`src/rtl/store_agu_pipe.sv`:
```
// store_agu_pipe
//   Multi-lane store address-generation stage between issue and the store
//   queue. Each lane registers an issued store, computes addr = base + imm,
//   lane-aligns data and byte mask, and presents a one-hot SQ resolve mask.
//   A two-slot (MAIN + SKID) buffer per lane keeps in_ready registered and
//   guarantees no store is lost under SQ back-pressure.
//
// Optional feature: define STORE_MISALIGN_CHK_EN to add out_misalign and
//   force the byte mask of misaligned stores to zero.
//
// Ports (per-lane fields packed lane 0 in the LSBs):
//   clock, reset (sync, active-low), flush (squash all in-flight stores)
//   in_valid/in_ready, in_base, in_imm, in_data, in_size, in_sq_idx : issue side
//   out_valid/out_ready, out_addr, out_data, out_byte_mask, out_sq_mask : SQ side
//   out_misalign : misaligned-access flag (STORE_MISALIGN_CHK_EN only)
module store_agu_pipe #(
  parameter int NUM_LANES = 2,
  parameter int DATA_W    = 32,
  parameter int SQ_DEPTH  = 8,
  localparam int BPW      = DATA_W / 8,
  localparam int SQ_IDX_W = $clog2(SQ_DEPTH)
) (
  input  logic                          clock,
  input  logic                          reset,
  input  logic                          flush,
  input  logic [NUM_LANES-1:0]          in_valid,
  output logic [NUM_LANES-1:0]          in_ready,
  input  logic [NUM_LANES*DATA_W-1:0]   in_base,
  input  logic [NUM_LANES*DATA_W-1:0]   in_imm,
  input  logic [NUM_LANES*DATA_W-1:0]   in_data,
  input  logic [NUM_LANES*2-1:0]        in_size,
  input  logic [NUM_LANES*SQ_IDX_W-1:0] in_sq_idx,
  output logic [NUM_LANES-1:0]          out_valid,
  input  logic [NUM_LANES-1:0]          out_ready,
  output logic [NUM_LANES*DATA_W-1:0]   out_addr,
  output logic [NUM_LANES*DATA_W-1:0]   out_data,
  output logic [NUM_LANES*BPW-1:0]      out_byte_mask,
  output logic [NUM_LANES*SQ_DEPTH-1:0] out_sq_mask
`ifdef STORE_MISALIGN_CHK_EN
  ,
  output logic [NUM_LANES-1:0]          out_misalign
`endif
);

  localparam int OFF_W = $clog2(BPW);
  localparam logic [3:0] BPW4 = 4'(BPW);

  typedef enum logic [1:0] {
    EMPTY = 2'd0,
    ONE   = 2'd1,
    FULL  = 2'd2
  } lane_state_t;

  typedef struct packed {
    logic [DATA_W-1:0]   addr;
    logic [DATA_W-1:0]   data;
    logic [BPW-1:0]      mask;
    logic [SQ_IDX_W-1:0] idx;
`ifdef STORE_MISALIGN_CHK_EN
    logic                mis;
`endif
  } payload_t;

  for (genvar l = 0; l < NUM_LANES; l++) begin : g_lane
    lane_state_t state_q, state_d;
    payload_t    main_q, main_d, skid_q, skid_d, incoming;
    logic        accept, drain, main_valid;
    logic [DATA_W-1:0] addr;
    logic [OFF_W-1:0]  offset;
    logic [3:0]        sz_bytes;
    logic [7:0]        raw_mask;
    logic [BPW-1:0]    base_mask;
    logic              mis;

    // Payload is fully resolved on entry so the output side is pure registers.
    always_comb begin
      addr     = in_base[l*DATA_W +: DATA_W] + in_imm[l*DATA_W +: DATA_W];
      offset   = addr[OFF_W-1:0];
      sz_bytes = 4'd1 << in_size[l*2 +: 2];
      unique case (in_size[l*2 +: 2])
        2'b00:   raw_mask = 8'h01;
        2'b01:   raw_mask = 8'h03;
        2'b10:   raw_mask = 8'h0F;
        default: raw_mask = 8'hFF;
      endcase
      // Sizes wider than the datapath produce an empty mask.
      base_mask = (sz_bytes > BPW4) ? '0 : BPW'(raw_mask);
      mis = (sz_bytes > BPW4) || ((4'(offset) & (sz_bytes - 4'd1)) != 4'd0);
      incoming      = '0;
      incoming.addr = addr;
      incoming.data = in_data[l*DATA_W +: DATA_W] << {offset, 3'b000};
      incoming.mask = base_mask << offset;
      incoming.idx  = in_sq_idx[l*SQ_IDX_W +: SQ_IDX_W];
`ifdef STORE_MISALIGN_CHK_EN
      incoming.mis  = mis;
      if (mis) incoming.mask = '0;
`endif
    end

    assign main_valid  = (state_q != EMPTY);
    assign in_ready[l] = reset && !flush && (state_q != FULL);
    assign accept      = in_valid[l] && in_ready[l];
    assign drain       = main_valid && out_ready[l];

    always_comb begin
      state_d = state_q;
      main_d  = main_q;
      skid_d  = skid_q;
      unique case (state_q)
        EMPTY: if (accept) begin
          state_d = ONE;
          main_d  = incoming;
        end
        ONE: begin
          if (drain && accept) begin
            main_d = incoming;
          end else if (drain) begin
            state_d = EMPTY;
          end else if (accept) begin
            state_d = FULL;
            skid_d  = incoming;
          end
        end
        FULL: if (drain) begin
          state_d = ONE;
          main_d  = skid_q;
        end
        default: state_d = EMPTY;
      endcase
      if (flush) state_d = EMPTY;
    end

    always_ff @(posedge clock) begin
      if (!reset) begin
        state_q <= EMPTY;
        main_q  <= '0;
        skid_q  <= '0;
      end else begin
        state_q <= state_d;
        main_q  <= main_d;
        skid_q  <= skid_d;
      end
    end

    assign out_valid[l]                     = main_valid;
    assign out_addr[l*DATA_W +: DATA_W]     = main_valid ? main_q.addr : '0;
    assign out_data[l*DATA_W +: DATA_W]     = main_valid ? main_q.data : '0;
    assign out_byte_mask[l*BPW +: BPW]      = main_valid ? main_q.mask : '0;
    assign out_sq_mask[l*SQ_DEPTH +: SQ_DEPTH] =
      main_valid ? (SQ_DEPTH'(1) << main_q.idx) : '0;
`ifdef STORE_MISALIGN_CHK_EN
    assign out_misalign[l] = main_valid && main_q.mis;
`endif
  end

endmodule
```
`config.mk`:
```
export PLATFORM = ihp-sg13g2
export DESIGN_NAME = store_agu_pipe
export DESIGN_NICKNAME = d
export VERILOG_FILES = /design/src/rtl/store_agu_pipe.sv
export SDC_FILE = /design/constraint.sdc
export NUM_CORES = 1
export LEC_CHECK = 0
export BUFFER_PORTS_ARGS = -buffer_cell sg13g2_buf_4
export CAP_MARGIN = 20
export CORE_ASPECT_RATIO = 2
export CORE_MARGIN = 35
export CORE_UTILIZATION = 30
export DETAILED_ROUTE_END_ITERATION = 12
export GPL_ROUTABILITY_DRIVEN = 0
export PLACE_DENSITY = 0.55
export RECOVER_POWER = 25
export SKIP_CTS_REPAIR_TIMING = 1
export SLEW_MARGIN = 10
export SYNTH_ARGS = -nofsm -noshare
export SYNTH_HDL_FRONTEND = slang
export SYNTH_SLANG_ARGS = --single-unit
```
`constraint.sdc`:
```
create_clock -name clock -period 2.19 [get_ports clock]
set_input_delay 0.219 -clock clock [delete_from_list [all_inputs] [get_ports clock]]
set_output_delay 0.219 -clock clock [all_outputs]
set_load 0.005 [all_outputs]
```
Yosys cells after proc, flatten, opt, wreduce, memory -nomap -nowiden
Index checks and enable logic that the tools add are counted.

word-level totals
  register bits after elaboration = 288

operators by class
  $add $sub $neg = 2
  order comparisons = 2
  equal/unequal tests = 20
  shifts and indexed selects = 8
  mux-type cells = 32
  bitwise operators = 5
  reduce and logical (&&, ||, !) cells = 25

operators with widths
  kind                                                 count
  two-way mux 71 bit                                   6
  case mux 71 bit (3 select lines)                     2
  two-way mux 32 bit                                   4
  adder 32 bit                                         2
  << shifter 32 x 5 -> 32 bit                          2
  case mux 4 bit (3 select lines)                      2
  AND reduction 4 bit                                  6
  two-way mux 2 bit                                    10
  != test 2 bit, second input constant                 10
  two-way mux 4 bit                                    4
  two-way mux 8 bit                                    2
  << shifter 1 x 3 -> 8 bit, first input constant      2
  case mux 2 bit (3 select lines)                      2
  logical AND 1 bit                                    9
  equality test 2 x 1 -> 1 bit, second input constant  4
  equality test 2 bit, second input constant           4
  > comparator 4 x 3 -> 1 bit, second input constant   2
  logical NOT 2 bit                                    4
  << shifter 1 x 2 -> 4 bit, first input constant      2
  << shifter 4 x 2 -> 4 bit                            2
  != test 3 bit, second input constant                 2
  nonzero test 3 bit                                   2
  inverter 1 bit                                       5
  nonzero test 2 bit                                   2
  other kinds (2)                                      2

Longest topological paths before layout
Gate-level depths: netlist of the first run.

  depth in word-level cells = 8
  mapped depth = 15
  depth with buffers taken out = 11

Worst setup path before layout of the first run
OpenSTA, ideal clock, no wires.

  path type = input -> register
  from = input in_base[42]
  to = register g_lane[1].main_q[63] in the netlist's numbering
  setup time = 0.124 ns
  arrival = 1.823 ns
  data required time = 2.066 ns
  slack = 0.243 ns
  stages = 15
  cells stage by stage = or2_1 > buf_1 > a21o_1 > buf_1 > or4_1 > a21o_1 > buf_2 > a221oi_1 > buf_1 > o21ai_1 > a22oi_1 > nor2_1 > o21ai_1 > mux2_1 > a21oi_1

on the way
  cells in the longest elaborated chain, start to end = 3
  elaborated cells on any way between the ends = 4
  classes of those cells = add/sub (1); mux (3)

ends and longest elaborated chain
  what                                   RTL line  text
  start: declaration                     28        input logic [NUM_LANES*DATA_W-1:0] in_base,
  adder 32 bit (*)                       77        addr = in_base[l*DATA_W +: DATA_W] + in_imm[l*DATA_W +: DATA_W];
  two-way mux 71 bit (on tied branches)  115, 110
  case mux 71 bit (3 select lines) (*)   109       unique case (state_q)
  end signal: assignment                 140       main_q <= main_d;
  end: declaration                       66        payload_t main_q, main_d, skid_q, skid_d, incoming;

Mark *: on every way between the ends. The rest lies on a longest branch, timed or not. The select of a mux whose other input is x is not followed.
A chain may end at the register's enable or synchronous reset.

Worst setup path in the final report of the first run
  from = input in_base[48]
  to = register g_lane[1].main_q[70] in the netlist's numbering

Same word-level chain as after synthesis.

==> results of run 1 <==
-- placed cells by master (no fill, tap or decap), drive strengths merged --
master,n
a22oi,31
nor3,68
nand2b,17
nand2,369
or2,19
a221oi,24
or3,7
xor2,31
dlygate4sd2,13
and4,2
and2,174
dfrbpq,288
nor2,362
tiehi,288
xnor2,90
or4,7
nand3b,1
nand4,6
inv,43
nor2b,35
o21ai,198
mux2,39
nand3,101
a21oi,351
buf,715
and3,27
a21o,23
nor4,13
-- critical path, stage by stage --
cell	delay, ns
dlygate4sd2_1	0.21
xnor2_1	0.15
nor4_1	0.21
buf_1	0.17
and2_1	0.12
nand4_1	0.10
buf_1	0.14
a221oi_1	0.17
buf_2	0.13
nor3_1	0.07
nor4_1	0.15
nor3_1	0.09
xnor2_1	0.12
a221oi_1	0.14
-- state kept, by name, indices dropped and copies added (netlist names) --
signal,cells
g_lane.main_q,142
g_lane.state_q,4
g_lane.skid_q,142
-- cell families after synthesis --
| group | after synthesis | share of synthesized area (%) |
|---|---|---|
| AND/OR/NAND/NOR | 1208 | 28.3 |
| AO/OA/AOI/OAI | 627 | 17.1 |
| buffers and inverters | 334 | 7.11 |
| flip-flops | 288 | 40.4 |
| XOR/XNOR | 121 | 5.03 |
| multiplexers | 39 | 2.03 |
| other | 1 | 0.0208 |
-- final cells by class --
type | instances | area share (%)
tie | 288 | 4.69
timing repair buffer | 679 | 17.2
inverter | 43 | 0.525
clock buffer | 49 | 4.98
sequential | 288 | 31.6
multi-input combinational | 1995 | 41.0
-- final timing paths --
kind                     endpoint  slack, ns  cells after the start
max          g_lane[1].main_q[70]       0.13                     14
min           g_lane[0].skid_q[2]       0.13                      3
max reg2reg  g_lane[0].main_q[56]       0.37                      9
min reg2reg  g_lane[1].main_q[26]       0.29                      2
-- Yosys cell counts --
cell	count
nor2_2	2
xnor2_1	90
dfrbpq_1	288
nor3_1	68
nand2b_1	17
o21ai_1	198
nand3_1	101
nor4_1	11
nand4_1	6
mux2_1	39
and4_1	2
a21oi_1	349
nand3b_1	1
a21o_1	23
or2_1	19
tiehi	1
buf_8	1
nor2b_2	1
buf_2	34
buf_1	248
a21oi_2	2
nor2b_1	34
a22oi_1	31
xor2_1	31
and2_1	174
and3_1	27
inv_1	43
or4_1	7
nor4_2	2
nand2_1	369
or3_1	7
buf_4	8
a221oi_1	24
nor2_1	360
-- where the power goes --
part / internal [mW] / switching, mW / total (mW)
registers: 7.33 / 0.0674 / 7.40
logic: 0.805 / 1.12 / 1.93
clock network: 3.25 / 1.70 / 4.95
-- stage by stage --
stage | area (um^2) | power [mW] | setup TNS [ns]
after floorplan | 37000 | 8.63 | 0
after global placement | 42500 | 9.40 | 0
after detailed placement | 42500 | 9.40 | -0.0333
after CTS | 44700 | 14.4 | 0
after global routing | 44600 | 14.8 | 0
final | 44600 | 14.3 | 0
-- layer usage --
metal	GRT usage (%)	wire length (um)
Metal2	18.1	51900
Metal3	11.7	44300
Metal4	0	1620
Metal5	0	16
==> flow_metrics.py, run 1 <==
metrics = {
    "floorplanning": {
        "io_pins": 365,
        "die_h_um": 552,
        "tap-cell-count": 0,
        "die_w_um": 311,
        "die_area_mm2": 0.172,
        "start_util_pct": 30.4,
        "fp-row-count": 126,
        "core_mm2": 0.115,
    },
    "layout": {
        "layoutNonFillerInstCount": 3342,
        "ff_latch_area_mm2": 0.0141,
        "diodes": 0,
        "final_util_pct": 38.9,
        "fillers": 7541,
        "syn_to_final_growth_pct": 27.8,
        "drive_above_1_share_pct": 12.7,
        "final_nets": 3549,
        "multi_input_area_mm2": 0.0183,
    },
    "sta": {
        "worstMarginPinSlew_ns": 0.414,
        "holdWs_ns": 0.126,
        "period_share_pct": 94.2,
        "relSlewSlack_pct": 83.5,
        "fmax_ghz": 0.485,
        "final.min_clock_period_ns": 2.06,
        "drv_fanout": 0,
        "worst_slack_ns": 0.128,
        "clock-skew-final_ns": 0.00574,
        "setup_viol": 0,
        "hold_viol_final": 0,
        "rsz0062_at_grt": "no",
        "drv_slew": 0,
    },
    "global_routing": {
        "grt.total_usage_pct": 7.30,
        "grt_pass1_vias": 18700,
        "grt_max_degree": 9,
        "antenna_found_initial": 0,
        "grt_pass1_wl_mm": 142,
        "gr-total-overflow": 0,
    },
    "route": {
        "drt-pass1-iter-count": 4,
        "wl_mm": 97.9,
        "route.detailed.drc": 0,
        "drt_iter0_markers": 778,
        "antenna_left": 0,
        "vias": 18700,
        "vias_per_cell": 5.61,
        "wire_per_inst_um": 29.3,
    },
    "worst_setup_path": {
        "critical_path.startpoint": "in_base[48]",
        "crit_arrival_ns": 2.19,
        "critPathKind": "primary input to flop",
        "regToRegStartpoint": "g_lane[0].state_q[1]",
        "cp_data_required_time_ns": 2.32,
        "worstSetupEndpointType": "flop",
        "cp_max_fo": 5,
        "worstSetupStartpointType": "primary input",
    },
    "clock_tree": {
        "cts_max_level": 3,
        "root_buffer": "buf_16",
        "clk_pin_slew_ns": 0.02,
        "clock_path_buffers": 3,
        "clkLatencyLatePin_ns": 0.28,
        "cts.sinks": 288,
        "cts-buffers-inserted": 45,
        "cts_tree": "done",
    },
    "place": {
        "dp_cells": 3293,
        "dp_hpwl_mm": 83.6,
        "io_buffers": 364,
        "pre_cts_slack_ns": -0.0181,
    },
    "synthesis": {
        "yosysSeqAreaShare_pct": 40.4,
        "synth-seq-cells": 288,
        "synth_top_area_share_pct": 40.4,
        "syn_area_mm2": 0.0349,
        "yosysUniqueCellTypes": 34,
        "avgSynthCellArea_um2": 13.3,
        "synth_top_cell_by_area": "dfrbpq_1",
        "synth_warnings": 1,
        "synth_cells": 2618,
        "synthTopCellsByArea": "dfrbpq_1 (40%), a21oi_1 (9.1%), nand2_1 (7.7%)",
    },
    "pwr": {
        "power_density_mw_per_mm2": 320,
        "ir_worst_vdd_mv": 5.39,
        "p_leak_nw": 4580,
    },
    "min_path": {
        "worstHoldPathType": "primary input to flop",
        "hp-start": "in_sq_idx[2]",
    },
    "job": {
        "drv_cap": 0,
    },
    "status": {
        "outcome": "finished, final reports clean",
    },
}
No activity file was read; power rests on OpenSTA's default activity.
==> run 2: changes to the inputs <==
--- a/config.mk
+++ b/config.mk
@@ -5,14 +5,15 @@
 export SDC_FILE = /design/constraint.sdc
 export NUM_CORES = 1
 export LEC_CHECK = 0
+export ABC_AREA = 1
 export BUFFER_PORTS_ARGS = -buffer_cell sg13g2_buf_4
 export CAP_MARGIN = 20
 export CORE_ASPECT_RATIO = 2
 export CORE_MARGIN = 35
-export CORE_UTILIZATION = 30
+export CORE_UTILIZATION = 46
 export DETAILED_ROUTE_END_ITERATION = 12
 export GPL_ROUTABILITY_DRIVEN = 0
-export PLACE_DENSITY = 0.55
+export PLACE_DENSITY = 0.76
 export RECOVER_POWER = 25
 export SKIP_CTS_REPAIR_TIMING = 1
 export SLEW_MARGIN = 10
==> run 2 against run 1 <==
  * The flow now finishes with violations (setup timing)
  * Area after synthesis fell by 7.6%
  * Clock-buffer cell count did not move
  * Die area fell by 33%
  * Design area fell by 2.9%
  * Non-clock buffer count rose by 43
  * First-iteration DRC count rose by 41%
  * Via count fell by 2.0%
  * Fmax fell by 10%
  * Sequential power rose by 0.7%
  * Cell count fell by 2.7%
  * Global-route usage rose by 2.3 points
  * Largest cell class unchanged
==> flow_metrics.py, run 2 <==
metrics = {
    "status": {
        "outcome": "finished with violations",
        "violations": "setup timing",
    },
    "clock_tree": {
        "cts-buffers-inserted": 45,
        "root_buffer": "buf_16",
        "cts.sinks": 288,
        "cts_max_level": 3,
        "cts_tree": "done",
        "clock_path_buffers": 3,
        "clkLatencyLatePin_ns": 0.27,
        "clk_pin_slew_ns": 0.02,
    },
    "layout": {
        "final_common_cell": "a21oi_1",
        "mostFrequentLayoutCells": "a21oi_1 (374), buf_1 (336), dfrbpq_1 (288), tiehi (288), buf_4 (283)",
        "design_area_mm2": 0.0433,
        "syn_to_final_growth_pct": 34.3,
        "reg_top3": "g_lane.main_q: 142 flops, g_lane.skid_q: 142 flops, g_lane.state_q: 4 flops",
        "drive_above_1_share_pct": 14.7,
        "final_util_pct": 62.5,
        "final_nets": 3458,
        "diodes": 0,
    },
    "worst_setup_path": {
        "cpPeakStageDelay_ns": 0.13,
        "worstSetupStartpointType": "primary input",
        "crit_top_cell": "nand2_2",
        "cp_max_fo": 2,
        "crit_arrival_ns": 2.43,
        "cp_data_required_time_ns": 2.33,
        "worstSetupEndpointType": "flop",
        "cp_slowest_cell": "nand3_1",
        "rrSetupSlack_ns": 0.27,
        "critPathKind": "primary input to flop",
    },
    "floorplanning": {
        "tap-cell-count": 0,
        "start_util_pct": 46.5,
        "io_pins": 365,
        "die_area_mm2": 0.114,
        "die_w_um": 257,
        "fp-row-count": 98,
        "die_h_um": 444,
        "core_mm2": 0.0693,
    },
    "pwr": {
        "finalPower_mw": 14.1,
        "intPower_mw": 11.4,
        "pwr-share-seq_pct": 53.0,
        "switching_power_mw": 2.67,
        "ir_worst_vdd_mv": 12.2,
        "clockPowerShare_pct": 34.8,
        "p_leak_nw": 1900,
        "pwr-share-comb_pct": 12.2,
        "p_sw_share_pct": 19.0,
        "power_density_mw_per_mm2": 325,
    },
    "global_routing": {
        "gr-total-overflow": 0,
        "grt_pass1_wl_mm": 127,
        "grt_max_degree": 9,
        "antenna_found_initial": 0,
        "grt.total_usage_pct": 9.61,
        "grt_pass1_vias": 18100,
    },
    "route": {
        "drt_iter0_markers": 1099,
        "vias_per_cell": 5.65,
        "drt-pass1-iter-count": 5,
        "wl_mm": 85.7,
        "vias": 18400,
        "antenna_left": 0,
        "route.detailed.drc": 0,
        "wire_per_inst_um": 26.4,
    },
    "synthesis": {
        "synthTopCellsByArea": "dfrbpq_1 (44%), a21oi_1 (11%), o21ai_1 (7.9%)",
        "yosysMostFrequentCell": "a21oi_1",
        "synth-seq-cells": 288,
        "synth_top_area_share_pct": 43.7,
        "synth_warnings": 1,
        "yosysSeqAreaShare_pct": 43.7,
        "netlist_top_cells_count": "a21oi_1 (382), dfrbpq_1 (288), o21ai_1 (280), nand2_1 (240), inv_1 (236)",
        "synth_cells": 2388,
        "avgSynthCellArea_um2": 13.5,
        "synthFlopType": "dfrbpq_1",
        "syn_area_mm2": 0.0323,
        "synth_top_cell_by_area": "dfrbpq_1",
        "yosysUniqueCellTypes": 28,
    },
    "place": {
        "dp_hpwl_mm": 72.6,
        "io_buffers": 364,
        "place_area_mm2": 0.0409,
        "pre_cts_slack_ns": -0.408,
    },
    "job": {
        "drv_cap": 0,
    },
    "sta": {
        "setup_viol": 4,
        "relSlewSlack_pct": 81.3,
        "drv_fanout": 0,
        "clock-skew-final_ns": 0.00679,
        "worstMarginPinSlew_ns": 0.468,
        "drv_slew": 0,
        "rsz0062_at_grt": "yes",
        "final.min_clock_period_ns": 2.29,
        "fmax_ghz": 0.436,
        "period_share_pct": 105,
        "worst_slack_ns": -0.105,
        "hold_viol_final": 0,
    },
    "min_path": {
        "worstHoldPathType": "primary input to flop",
    },
}
## run 2: kinds of logic (layout without fill, tap and decap cells)
group                     after synthesis  count (layout)  synth area share (%)
and+or+nand+nor                       810             810                  20.8
AOI/OAI and AO/OA                     797             797                  24.3
buffers and inverters                 433            1009                  8.44
DFF                                   288             288                  43.7
xor gates and xnor gates               59              59                  2.66
other                                   1             288                0.0225
## run 2: power groups by stage
| stage | Combinational (mW) | Sequential (mW) | Clock (mW) |
|---|---|---|---|
| 2_1_floorplan | 1.03 | 7.47 | 0 |
| 3_3_place_gp | 1.61 | 7.50 | 0 |
| 3_5_place_dp | 1.65 | 7.51 | 0 |
| 4_1_cts | 1.66 | 7.45 | 4.92 |
| 5_1_grt | 1.90 | 7.46 | 5.12 |
| 6_report | 1.71 | 7.45 | 4.89 |
## run 2: area by class of cell
cell class	instances	area, um^2
Clock buffer	49	2220
Inverter	238	1320
Multi-Input combinational cell	1666	15500
Fill cell	3672	26000
Sequential cell	288	14100
Tie cell	288	2090
Timing Repair Buffer	722	8040
## run 2: stage by stage
stage	hold WS, ns	std cells	setup TNS [ns]
4_1_cts	0.104	3236	-0.345
6_report	0.147	3251	-0.233
3_5_place_dp	0.286	3187	-6.84
2_1_floorplan	0.269	2675	0
3_3_place_gp	0.279	3186	-4.75
5_1_grt	0.104	3251	-2.24
## run 2: worst paths after layout
path	endpoint	depth (start not counted)	from
max	g_lane[0].main_q[69]	39	in_base[0]
min	g_lane[0].skid_q[23]	3	reset
max reg2reg	g_lane[1].main_q[53]	12	g_lane[1].state_q[1]
min reg2reg	g_lane[1].main_q[39]	2	g_lane[1].main_q[39]
## run 2: per-layer routing
metal / global-route usage, % / wire (um) / vias up
Metal1: - / - / 9555
Metal2: 24.4 / 45500 / 8295
Metal3: 14.7 / 37000 / 518
Metal4: 0.336 / 3270 / 2
Metal5: 0 / 14 / -
## run 2: worst max-delay path: cells and delay by family
family	cells	cell delay, ns
AND/OR/NAND/NOR	34	1.89
buffers and inverters	3	0.20
AO/OA/AOI/OAI	2	0.14
